--- config.mk ---
export PLATFORM = ihp-sg13g2
export DESIGN_NAME = frame_decoder24_flat
export DESIGN_NICKNAME = d
export VERILOG_FILES = /design/src/rtl/frame_decoder24_if.sv /design/src/rtl/frame_decoder24.sv /design/src/flat_wrapper.sv
export SDC_FILE = /design/constraint.sdc
export NUM_CORES = 1
export LEC_CHECK = 0
export BUFFER_PORTS_ARGS = -buffer_cell sg13g2_buf_2
export CORE_MARGIN = 25
export CORE_UTILIZATION = 25
export CTS_CLUSTER_SIZE = 7
export DETAILED_ROUTE_END_ITERATION = 6
export SLEW_MARGIN = 20
export SYNTH_ARGS = -nofsm -noshare
export SYNTH_HDL_FRONTEND = slang
export SYNTH_SLANG_ARGS = --single-unit
--- constraint.sdc ---
create_clock -name clk -period 2.1 [get_ports clk]
set_input_delay 0.105 -clock clk [delete_from_list [all_inputs] [get_ports clk]]
set_output_delay 0.105 -clock clk [all_outputs]
set_load 0.02 [all_outputs]
--- src/rtl/frame_decoder24_if.sv ---
// frame_decoder24_if
//  Bundles the codeword input handshake, the decoded-nibble output handshake
//  and the per-frame status signals of the SECDED(8,4) frame decoder.
//  master : the frame source and result sink (drives start, in_*, out_ready)
//  slave  : the decoder (drives in_ready, out_*, counters, busy, frame_done)
//  Signals:
//   start       1      begin a frame (honoured when idle)
//   in_valid    1      codeword valid
//   in_data     8      codeword {p0,d4,d3,d2,p4,d1,p2,p1}
//   in_ready    1      decoder accepts in_data this cycle
//   out_valid   1      decoded nibble valid
//   out_data    4      {d4,d3,d2,d1}
//   out_corr    1      single error corrected on this beat
//   out_dbl     1      uncorrectable double error on this beat
//   out_last    1      last codeword of the frame
//   out_ready   1      sink accepts the output beat
//   cnt         CNT_W  codewords accepted in the current frame
//   corr_total  CNT_W  corrected beats in the current/last frame
//   dbl_total   CNT_W  double-error beats in the current/last frame
//   busy        1      decoder not idle
//   frame_done  1      one-cycle pulse at frame end
interface frame_decoder24_if #(
    parameter int CNT_W = 5
);
    logic             start;
    logic             in_valid;
    logic [7:0]       in_data;
    logic             in_ready;
    logic             out_valid;
    logic [3:0]       out_data;
    logic             out_corr;
    logic             out_dbl;
    logic             out_last;
    logic             out_ready;
    logic [CNT_W-1:0] cnt;
    logic [CNT_W-1:0] corr_total;
    logic [CNT_W-1:0] dbl_total;
    logic             busy;
    logic             frame_done;

    modport master (
        output start, in_valid, in_data, out_ready,
        input  in_ready, out_valid, out_data, out_corr, out_dbl, out_last,
               cnt, corr_total, dbl_total, busy, frame_done
    );

    modport slave (
        input  start, in_valid, in_data, out_ready,
        output in_ready, out_valid, out_data, out_corr, out_dbl, out_last,
               cnt, corr_total, dbl_total, busy, frame_done
    );
endinterface

--- src/rtl/frame_decoder24.sv ---
// frame_decoder24
//  Receive-side SECDED(8,4) decoder. Accepts FRAME_LEN codewords per frame,
//  corrects single-bit errors, flags double-bit errors, and keeps per-frame
//  beat / correction / double-error counts. frame_done pulses for one cycle
//  after the last decoded beat has been taken downstream.
//  Ports:
//   clk   rising-edge clock
//   rst   synchronous active-high reset
//   bus   frame_decoder24_if.slave (handshakes, counters, status)
module frame_decoder24 #(
    parameter int FRAME_LEN = 24,
    parameter int CNT_W     = 5
) (
    input  logic               clk,
    input  logic               rst,
    frame_decoder24_if.slave   bus
);

    typedef enum logic [1:0] {
        IDLE  = 2'd0,
        RUN   = 2'd1,
        DRAIN = 2'd2,
        DONE  = 2'd3
    } state_t;

    state_t state_reg;
    state_t state_next;

    logic             in_ready_c;
    logic             busy_c;
    logic             frame_done_c;
    logic             accept;
    logic             out_take;

    logic             out_valid_reg;
    logic [3:0]       out_data_reg;
    logic             out_corr_reg;
    logic             out_dbl_reg;
    logic             out_last_reg;
    logic [CNT_W-1:0] cnt_reg;
    logic [CNT_W-1:0] corr_total_reg;
    logic [CNT_W-1:0] dbl_total_reg;

    // ---------------- decode ----------------
    logic [7:0] cw;
    logic [2:0] syn;
    logic       pe;
    logic [6:0] flip_mask;
    logic [6:0] fixed;
    logic [3:0] dec_data;
    logic       dec_corr;
    logic       dec_dbl;

    assign cw  = bus.in_data;
    assign syn = {cw[3] ^ cw[4] ^ cw[5] ^ cw[6],
                  cw[1] ^ cw[2] ^ cw[5] ^ cw[6],
                  cw[0] ^ cw[2] ^ cw[4] ^ cw[6]};
    assign pe  = ^cw;

    // One-hot flip of c[S-1] on a single error. S==0 with odd parity means
    // p0 itself was hit, so no bit of c[6:0] is touched.
    generate
        for (genvar gi = 0; gi < 7; gi++) begin : g_flip
            assign flip_mask[gi] = pe && (syn == 3'(gi + 1));
        end
    endgenerate

    assign fixed    = cw[6:0] ^ flip_mask;
    assign dec_data = {fixed[6], fixed[5], fixed[4], fixed[2]};
    assign dec_corr = pe;
    assign dec_dbl  = !pe && (syn != 3'd0);

    assign accept   = bus.in_valid && in_ready_c;
    assign out_take = out_valid_reg && bus.out_ready;

    // ---------------- FSM ----------------
    always_ff @(posedge clk) begin
        if (rst) begin
            state_reg <= IDLE;
        end else begin
            state_reg <= state_next;
        end
    end

    always_comb begin
        state_next = state_reg;
        case (state_reg)
            IDLE:  if (bus.start) state_next = RUN;
            RUN:   if (accept && (cnt_reg == CNT_W'(FRAME_LEN - 1))) state_next = DRAIN;
            DRAIN: if (out_take && out_last_reg) state_next = DONE;
            DONE:  state_next = IDLE;
            default: state_next = IDLE;
        endcase
    end

    always_comb begin
        in_ready_c   = (state_reg == RUN) && (!out_valid_reg || bus.out_ready);
        busy_c       = (state_reg != IDLE);
        frame_done_c = (state_reg == DONE);
    end

    // ---------------- output stage and counters ----------------
    always_ff @(posedge clk) begin
        if (rst) begin
            out_valid_reg  <= 1'b0;
            out_data_reg   <= '0;
            out_corr_reg   <= 1'b0;
            out_dbl_reg    <= 1'b0;
            out_last_reg   <= 1'b0;
            cnt_reg        <= '0;
            corr_total_reg <= '0;
            dbl_total_reg  <= '0;
        end else begin
            if (state_reg == IDLE && bus.start) begin
                cnt_reg        <= '0;
                corr_total_reg <= '0;
                dbl_total_reg  <= '0;
            end

            if (accept) begin
                out_valid_reg <= 1'b1;
                out_data_reg  <= dec_data;
                out_corr_reg  <= dec_corr;
                out_dbl_reg   <= dec_dbl;
                out_last_reg  <= (cnt_reg == CNT_W'(FRAME_LEN - 1));
                // Saturating guards keep the counters from wrapping even if
                // the frame bookkeeping were ever upset.
                if (cnt_reg != CNT_W'(FRAME_LEN)) begin
                    cnt_reg <= cnt_reg + 1'b1;
                end
                if (dec_corr && corr_total_reg != CNT_W'(FRAME_LEN)) begin
                    corr_total_reg <= corr_total_reg + 1'b1;
                end
                if (dec_dbl && dbl_total_reg != CNT_W'(FRAME_LEN)) begin
                    dbl_total_reg <= dbl_total_reg + 1'b1;
                end
            end else if (out_take) begin
                out_valid_reg <= 1'b0;
            end
        end
    end

    assign bus.in_ready   = in_ready_c;
    assign bus.busy       = busy_c;
    assign bus.frame_done = frame_done_c;
    assign bus.out_valid  = out_valid_reg;
    assign bus.out_data   = out_data_reg;
    assign bus.out_corr   = out_corr_reg;
    assign bus.out_dbl    = out_dbl_reg;
    assign bus.out_last   = out_last_reg;
    assign bus.cnt        = cnt_reg;
    assign bus.corr_total = corr_total_reg;
    assign bus.dbl_total  = dbl_total_reg;

endmodule

--- src/flat_wrapper.sv ---
// flat-port wrapper written by rule: the top's interface ports become plain ports
module frame_decoder24_flat 
#(
    parameter int FRAME_LEN = 24,
    parameter int CNT_W     = 5
)
  (clk, rst, bus_start, bus_in_valid, bus_in_data, bus_out_ready, bus_in_ready, bus_out_valid, bus_out_data, bus_out_corr, bus_out_dbl, bus_out_last, bus_cnt, bus_corr_total, bus_dbl_total, bus_busy, bus_frame_done);
  frame_decoder24_if #(.CNT_W(CNT_W)) bus_i ();
  input  logic clk;
  input  logic rst;
  input wire logic [$bits(bus_i.start)-1:0] bus_start;
  input wire logic [$bits(bus_i.in_valid)-1:0] bus_in_valid;
  input wire logic [$bits(bus_i.in_data)-1:0] bus_in_data;
  input wire logic [$bits(bus_i.out_ready)-1:0] bus_out_ready;
  output wire logic [$bits(bus_i.in_ready)-1:0] bus_in_ready;
  output wire logic [$bits(bus_i.out_valid)-1:0] bus_out_valid;
  output wire logic [$bits(bus_i.out_data)-1:0] bus_out_data;
  output wire logic [$bits(bus_i.out_corr)-1:0] bus_out_corr;
  output wire logic [$bits(bus_i.out_dbl)-1:0] bus_out_dbl;
  output wire logic [$bits(bus_i.out_last)-1:0] bus_out_last;
  output wire logic [$bits(bus_i.cnt)-1:0] bus_cnt;
  output wire logic [$bits(bus_i.corr_total)-1:0] bus_corr_total;
  output wire logic [$bits(bus_i.dbl_total)-1:0] bus_dbl_total;
  output wire logic [$bits(bus_i.busy)-1:0] bus_busy;
  output wire logic [$bits(bus_i.frame_done)-1:0] bus_frame_done;
  assign bus_i.start = bus_start;
  assign bus_i.in_valid = bus_in_valid;
  assign bus_i.in_data = bus_in_data;
  assign bus_i.out_ready = bus_out_ready;
  assign bus_in_ready = bus_i.in_ready;
  assign bus_out_valid = bus_i.out_valid;
  assign bus_out_data = bus_i.out_data;
  assign bus_out_corr = bus_i.out_corr;
  assign bus_out_dbl = bus_i.out_dbl;
  assign bus_out_last = bus_i.out_last;
  assign bus_cnt = bus_i.cnt;
  assign bus_corr_total = bus_i.corr_total;
  assign bus_dbl_total = bus_i.dbl_total;
  assign bus_busy = bus_i.busy;
  assign bus_frame_done = bus_i.frame_done;
  frame_decoder24 #(.FRAME_LEN(FRAME_LEN), .CNT_W(CNT_W)) u_core (.clk(clk), .rst(rst), .bus(bus_i));
endmodule
After elaboration in Yosys (flattened, before gate mapping)
Index checks and enable logic that the tools add are counted.
Cells by class
  reduce and logical (&&, ||, !) cells: 25
  muxes and demuxes: 15
  bitwise logic cells: 10
  equality and inequality tests: 17
  add/subtract/negate cells: 3
Operators with widths (number)
  5-bit 2-to-1 mux: 9
  1-bit logical AND: 16
  5-bit by 1-bit adder with 5-bit output (second input constant): 3
  5-bit inequality test (second input constant): 3
  3-bit equality test (second input constant): 4
  1-bit XOR: 9
  2-bit case mux with 4 select lines: 1
  8-bit XOR reduction: 1
  7-bit XOR: 1
  3-bit by 2-bit equality test with 1-bit output (second input constant): 2
  2-bit 2-to-1 mux: 3
  5-bit equality test (second input constant): 1
  2-bit equality test (second input constant): 2
  2-bit by 1-bit inequality test with 1-bit output (second input constant): 2
  2-bit nonzero test: 2
  3-bit by 1-bit equality test with 1-bit output (second input constant): 1
  3-bit AND reduction: 1
  3-bit nonzero test: 1
  2-bit by 1-bit equality test with 1-bit output (second input constant): 1
  1-bit logical NOT: 2
  2-bit logical NOT: 1
  1-bit 2-to-1 mux: 2
  2-bit inequality test (second input constant): 1
  1-bit logical OR: 1
Word-level totals
  flip-flop bits (word level): 25
  output and inout bits: 26

Depth between registers and ports, before layout
  depth after elaboration: 8
  mapped depth: 7
  mapped depth without buffers: 5

Worst setup path after synthesis
Ideal clock, no wire load.
  kind: reg2reg
  start point: reg u_core.state_reg[0]
  end point: reg u_core.dbl_total_reg[2] (netlist: u_core.bus.dbl_total[2])
  clock period less this slack: 1.175 ns
  setup time: 0.122 ns
  data required time: 1.978 ns
  arrival time: 1.054 ns
  cell stages (with the launch flop): 8
  path buffers: 2
  path slack: 0.925 ns
  cells stage by stage: dfrbpq_1 -> nor2b_1 -> and3_1 -> buf_1 -> buf_1 -> nand2_1 -> a21oi_1 -> mux2_1
On the way
  cells in the longest elaborated chain, start to end: 5
  elaborated cells between the ends (all ways): 8
RTL lines
  from (decl): line frame_decoder24.sv:26  | state_t state_reg;
  from (signal assigned): line frame_decoder24.sv:81  | state_reg <= state_next;
  2-bit logical NOT: line frame_decoder24.sv:114  | if (state_reg == IDLE && bus.start) begin
  1-bit logical AND: line frame_decoder24.sv:114
  5-bit 2-to-1 mux: line frame_decoder24.sv:114
  5-bit 2-to-1 mux: line frame_decoder24.sv:134  | if (dec_dbl && dbl_total_reg != CNT_W'(FRAME_LEN)) begin
  5-bit 2-to-1 mux *: line frame_decoder24.sv:120  | if (accept) begin
  to (signal assigned): line frame_decoder24.sv:135  | dbl_total_reg <= dbl_total_reg + 1'b1;
  to (decl): line frame_decoder24.sv:42  | logic [CNT_W-1:0] dbl_total_reg;
Mark *: on every way between the ends. The rest lies on a longest branch, timed or not.
A chain may end at the register's enable or synchronous reset.

Final worst setup path
  start point: reg u_core.state_reg[0]
  end point: reg u_core.corr_total_reg[1] (netlist: u_core.bus.corr_total[1])
On the way
  cells in the longest elaborated chain, start to end: 5
  elaborated cells between the ends (all ways): 8
RTL lines
  2-bit logical NOT: line frame_decoder24.sv:114
  1-bit logical AND: line frame_decoder24.sv:114
  5-bit 2-to-1 mux: line frame_decoder24.sv:114
  5-bit 2-to-1 mux: line frame_decoder24.sv:131  | if (dec_corr && corr_total_reg != CNT_W'(FRAME_LEN)) begin
  5-bit 2-to-1 mux *: line frame_decoder24.sv:120
  to (signal assigned): line frame_decoder24.sv:132  | corr_total_reg <= corr_total_reg + 1'b1;
  to (decl): line frame_decoder24.sv:41  | logic [CNT_W-1:0] corr_total_reg;
Marks and branches as above.

==> results.py <==
metrics = {
    "drt": {
        "drc": 0,
        "wirelength_um": 6510,
        "via_per_inst": 5.80,
        "dr.first_iter.drc_count": 80,
        "routedWlPerCell_um": 23.4,
        "ant_nets": 0,
        "via_count": 1612,
        "firstDrtPassIters": 4,
    },
    "final_layout": {
        "drive_gt1_share_pct": 15.5,
        "finalNetCount": 290,
        "fillers": 805,
        "utilization_pct": 31.4,
        "instances_no_fill": 278,
        "num_antenna_cells": 0,
        "area_growth_pct": 19.0,
        "postLayoutCellArea_um2": 3670,
    },
    "pwr": {
        "p_int_uw": 807,
        "power_mw": 1.02,
        "power_density_nw_per_um2": 279,
        "share_seq_of_total_power_pct": 64.9,
        "p_clk_share_pct": 19.7,
        "p_comb_share_pct": 15.5,
        "max-vdd-ir-drop_mv": 2.15,
        "leakage_nw": 508,
        "p_switching_uw": 216,
        "swShare_pct": 21.1,
    },
    "placement": {
        "post-dp-hpwl_um": 5300,
        "post_dp_cell_area_um2": 3580,
        "place_congestion": 0.496,
        "port_buffers": 38,
        "place_ws_ns": 0.698,
        "dpl.cell_count": 270,
    },
    "synthesis": {
        "syn-cell-area_um2": 3080,
        "synth_cell_types": 27,
        "yosysTopAreaCell": "dfrbpq_1",
        "avgSynthCellArea_um2": 14.7,
        "synth_top_cell_area_share_pct": 39.7,
        "synth_compound_area_share_pct": 11.8,
        "synthFlopType": "dfrbpq_1",
        "yosysMostFrequentCell": "dfrbpq_1",
        "synthSimpleGateAreaFrac_pct": 28.3,
        "synthMuxAreaShare_pct": 6.47,
        "yosys.area_share.xor_xnor_pct": 8.48,
        "ys_warn_count": 1,
        "yosys-top-cells-area": "dfrbpq_1 40%, mux2_1 6.5%, xnor2_1 6.1%",
        "synth_cells": 209,
        "synth_seq_area_share_pct": 39.7,
        "synth_comb_area_leader": "simple AND/OR/NAND/NOR gates",
        "synth_seq_cells": 25,
        "yosys-top-cells-count": "25 x dfrbpq_1, 20 x nand2_1, 19 x nor2_1",
    },
    "global_routing": {
        "grt_pass1_vias": 1602,
        "overflow": 0,
        "grt_pass1_wl_um": 10100,
        "grt_max_degree": 9,
        "grt_use_total_pct": 3.40,
        "grt_antenna_before_repair": 0,
    },
    "cts": {
        "cts_buffer_depth": 2,
        "htree_levels": 2,
        "clockRootBuffer": "buf_4",
        "cts-buffers-inserted": 5,
        "cts.sinks": 25,
        "postCtsSetupRepairBufs": 0,
        "clk_latency_ns": 0.19,
        "clk_pin_slew_ns": 0.05,
        "ctsResizeCount": 0,
        "cts_tree": "built",
        "cts_hold_buf": 0,
    },
    "run": {
        "max-cap-violations": 0,
    },
    "die": {
        "nWellTaps": 0,
        "rows": 28,
        "die_w_um": 161,
        "die_area_um2": 25900,
        "ios": 39,
        "coreArea_um2": 11700,
        "start_util_pct": 26.4,
        "dieHeight_um": 161,
    },
    "sta": {
        "fin_crit_ns": 1.39,
        "setup_viol": 0,
        "finalCritPeriodShare_pct": 66.4,
        "grt_setup_unrepaired": "no",
        "relSlewSlack_pct": 85.5,
        "final.setup.tns_ns": 0,
        "timing.fmax_mhz": 718,
        "drv_fanout": 0,
        "skew_ns": 0.00392,
        "holdWs_ns": 0.186,
        "setup_ws_ns": 0.706,
        "hold_violations": 0,
        "drv_slew": 0,
        "tightestPinTransition_ns": 0.363,
    },
    "critical_path": {
        "path_cells": "nor2b_1 > nand3_1 > buf_1 > buf_1 > nor3_1 > mux2_1",
        "critPathRequiredTime_ns": 2.18,
        "critPathMaxFanout": 8,
        "path_common_cell": "buf_1",
        "critPathKind": "reg2reg",
        "max_stage_delay_ns": 0.27,
        "end_kind": "flop",
        "slowest_stage": "nand3_1",
        "start_kind": "flop",
        "arrival_ns": 1.48,
    },
    "status": {
        "outcome": "complete, no violations",
    },
    "worst_hold_path": {
        "hold_path_class": "in2reg",
    },
}
[per-layer routing]
layer   up-vias  track usage (%)  routed length (um)  share of wire [%]
Metal5        -                0                   0                  0
Metal4        0                0                 105                1.6
Metal3       28             5.82                3010                 46
Metal2      727             8.01                3400                 52
Metal1      857                -                   -                  -
[cells in the final DEF (no fill, tap or decap)]
cell and count:
a21o_1 3, a21oi_1 18, a221oi_1 6, a22oi_1 1, and2_1 7, and3_1 2, and4_1 2, buf_1 10
buf_2 38, buf_4 5, dfrbpq_1 25, inv_1 14, mux2_1 11, nand2_1 20, nand2b_1 7, nand3_1 12
nand3b_1 2, nand4_1 3, nor2_1 19, nor2b_1 5, nor3_1 8, nor4_1 5, o21ai_1 7, or2_1 1
or4_1 4, tiehi 25, xnor2_1 13, xor2_1 5
[kinds of logic (layout without fill, tap and decap cells)]
group                     Yosys count  count (layout)
AOI/OAI and AO/OA                  35              35
xor gates and xnor gates           18              18
muxes                              11              11
and+or+nand+nor                    97              97
DFF                                25              25
other                               1              25
buffers and inverters              22              67
[final cells by class]
cell class / count / area [um2] / area share (%)
sequential: 25 / 1220 / 33.4
clock buffer: 5 / 72.6 / 1.98
timing repair buffer: 48 / 417 / 11.4
clock inverter: 3 / 16.3 / 0.445
multi-input combinational: 161 / 1690 / 46.2
inverter: 11 / 59.9 / 1.63
tie: 25 / 181 / 4.95
[critical path, delay by kind of cell, from the launching register on]
kind | cells | cell delay (ns)
buffers and inverters | 2 | 0.34
flip-flops | 1 | 0.21
multiplexers | 1 | 0.18
AND/OR/NAND/NOR | 3 | 0.55
[final timing paths]
kind                                              from                       end  slack (ns)  cells after the start
worst min-delay path                     bus_out_ready      u_core.bus.out_valid        0.19                      3
worst min register to register  u_core.bus.out_data[2]    u_core.bus.out_data[2]        0.30                      2
worst max register to register     u_core.state_reg[0]  u_core.bus.corr_total[1]        0.71                      6
worst max-delay path               u_core.state_reg[0]  u_core.bus.corr_total[1]        0.71                      6
[power by group through the flow]
stage	sequential, mW	combinational (mW)	clock (mW)
2_1_floorplan	0.678	0.104	0
6_report	0.664	0.158	0.201
3_5_place_dp	0.673	0.157	0
5_1_grt	0.664	0.175	0.231
3_3_place_gp	0.673	0.154	0
4_1_cts	0.663	0.158	0.214
Note: power is estimated with default switching activity, not from simulation.
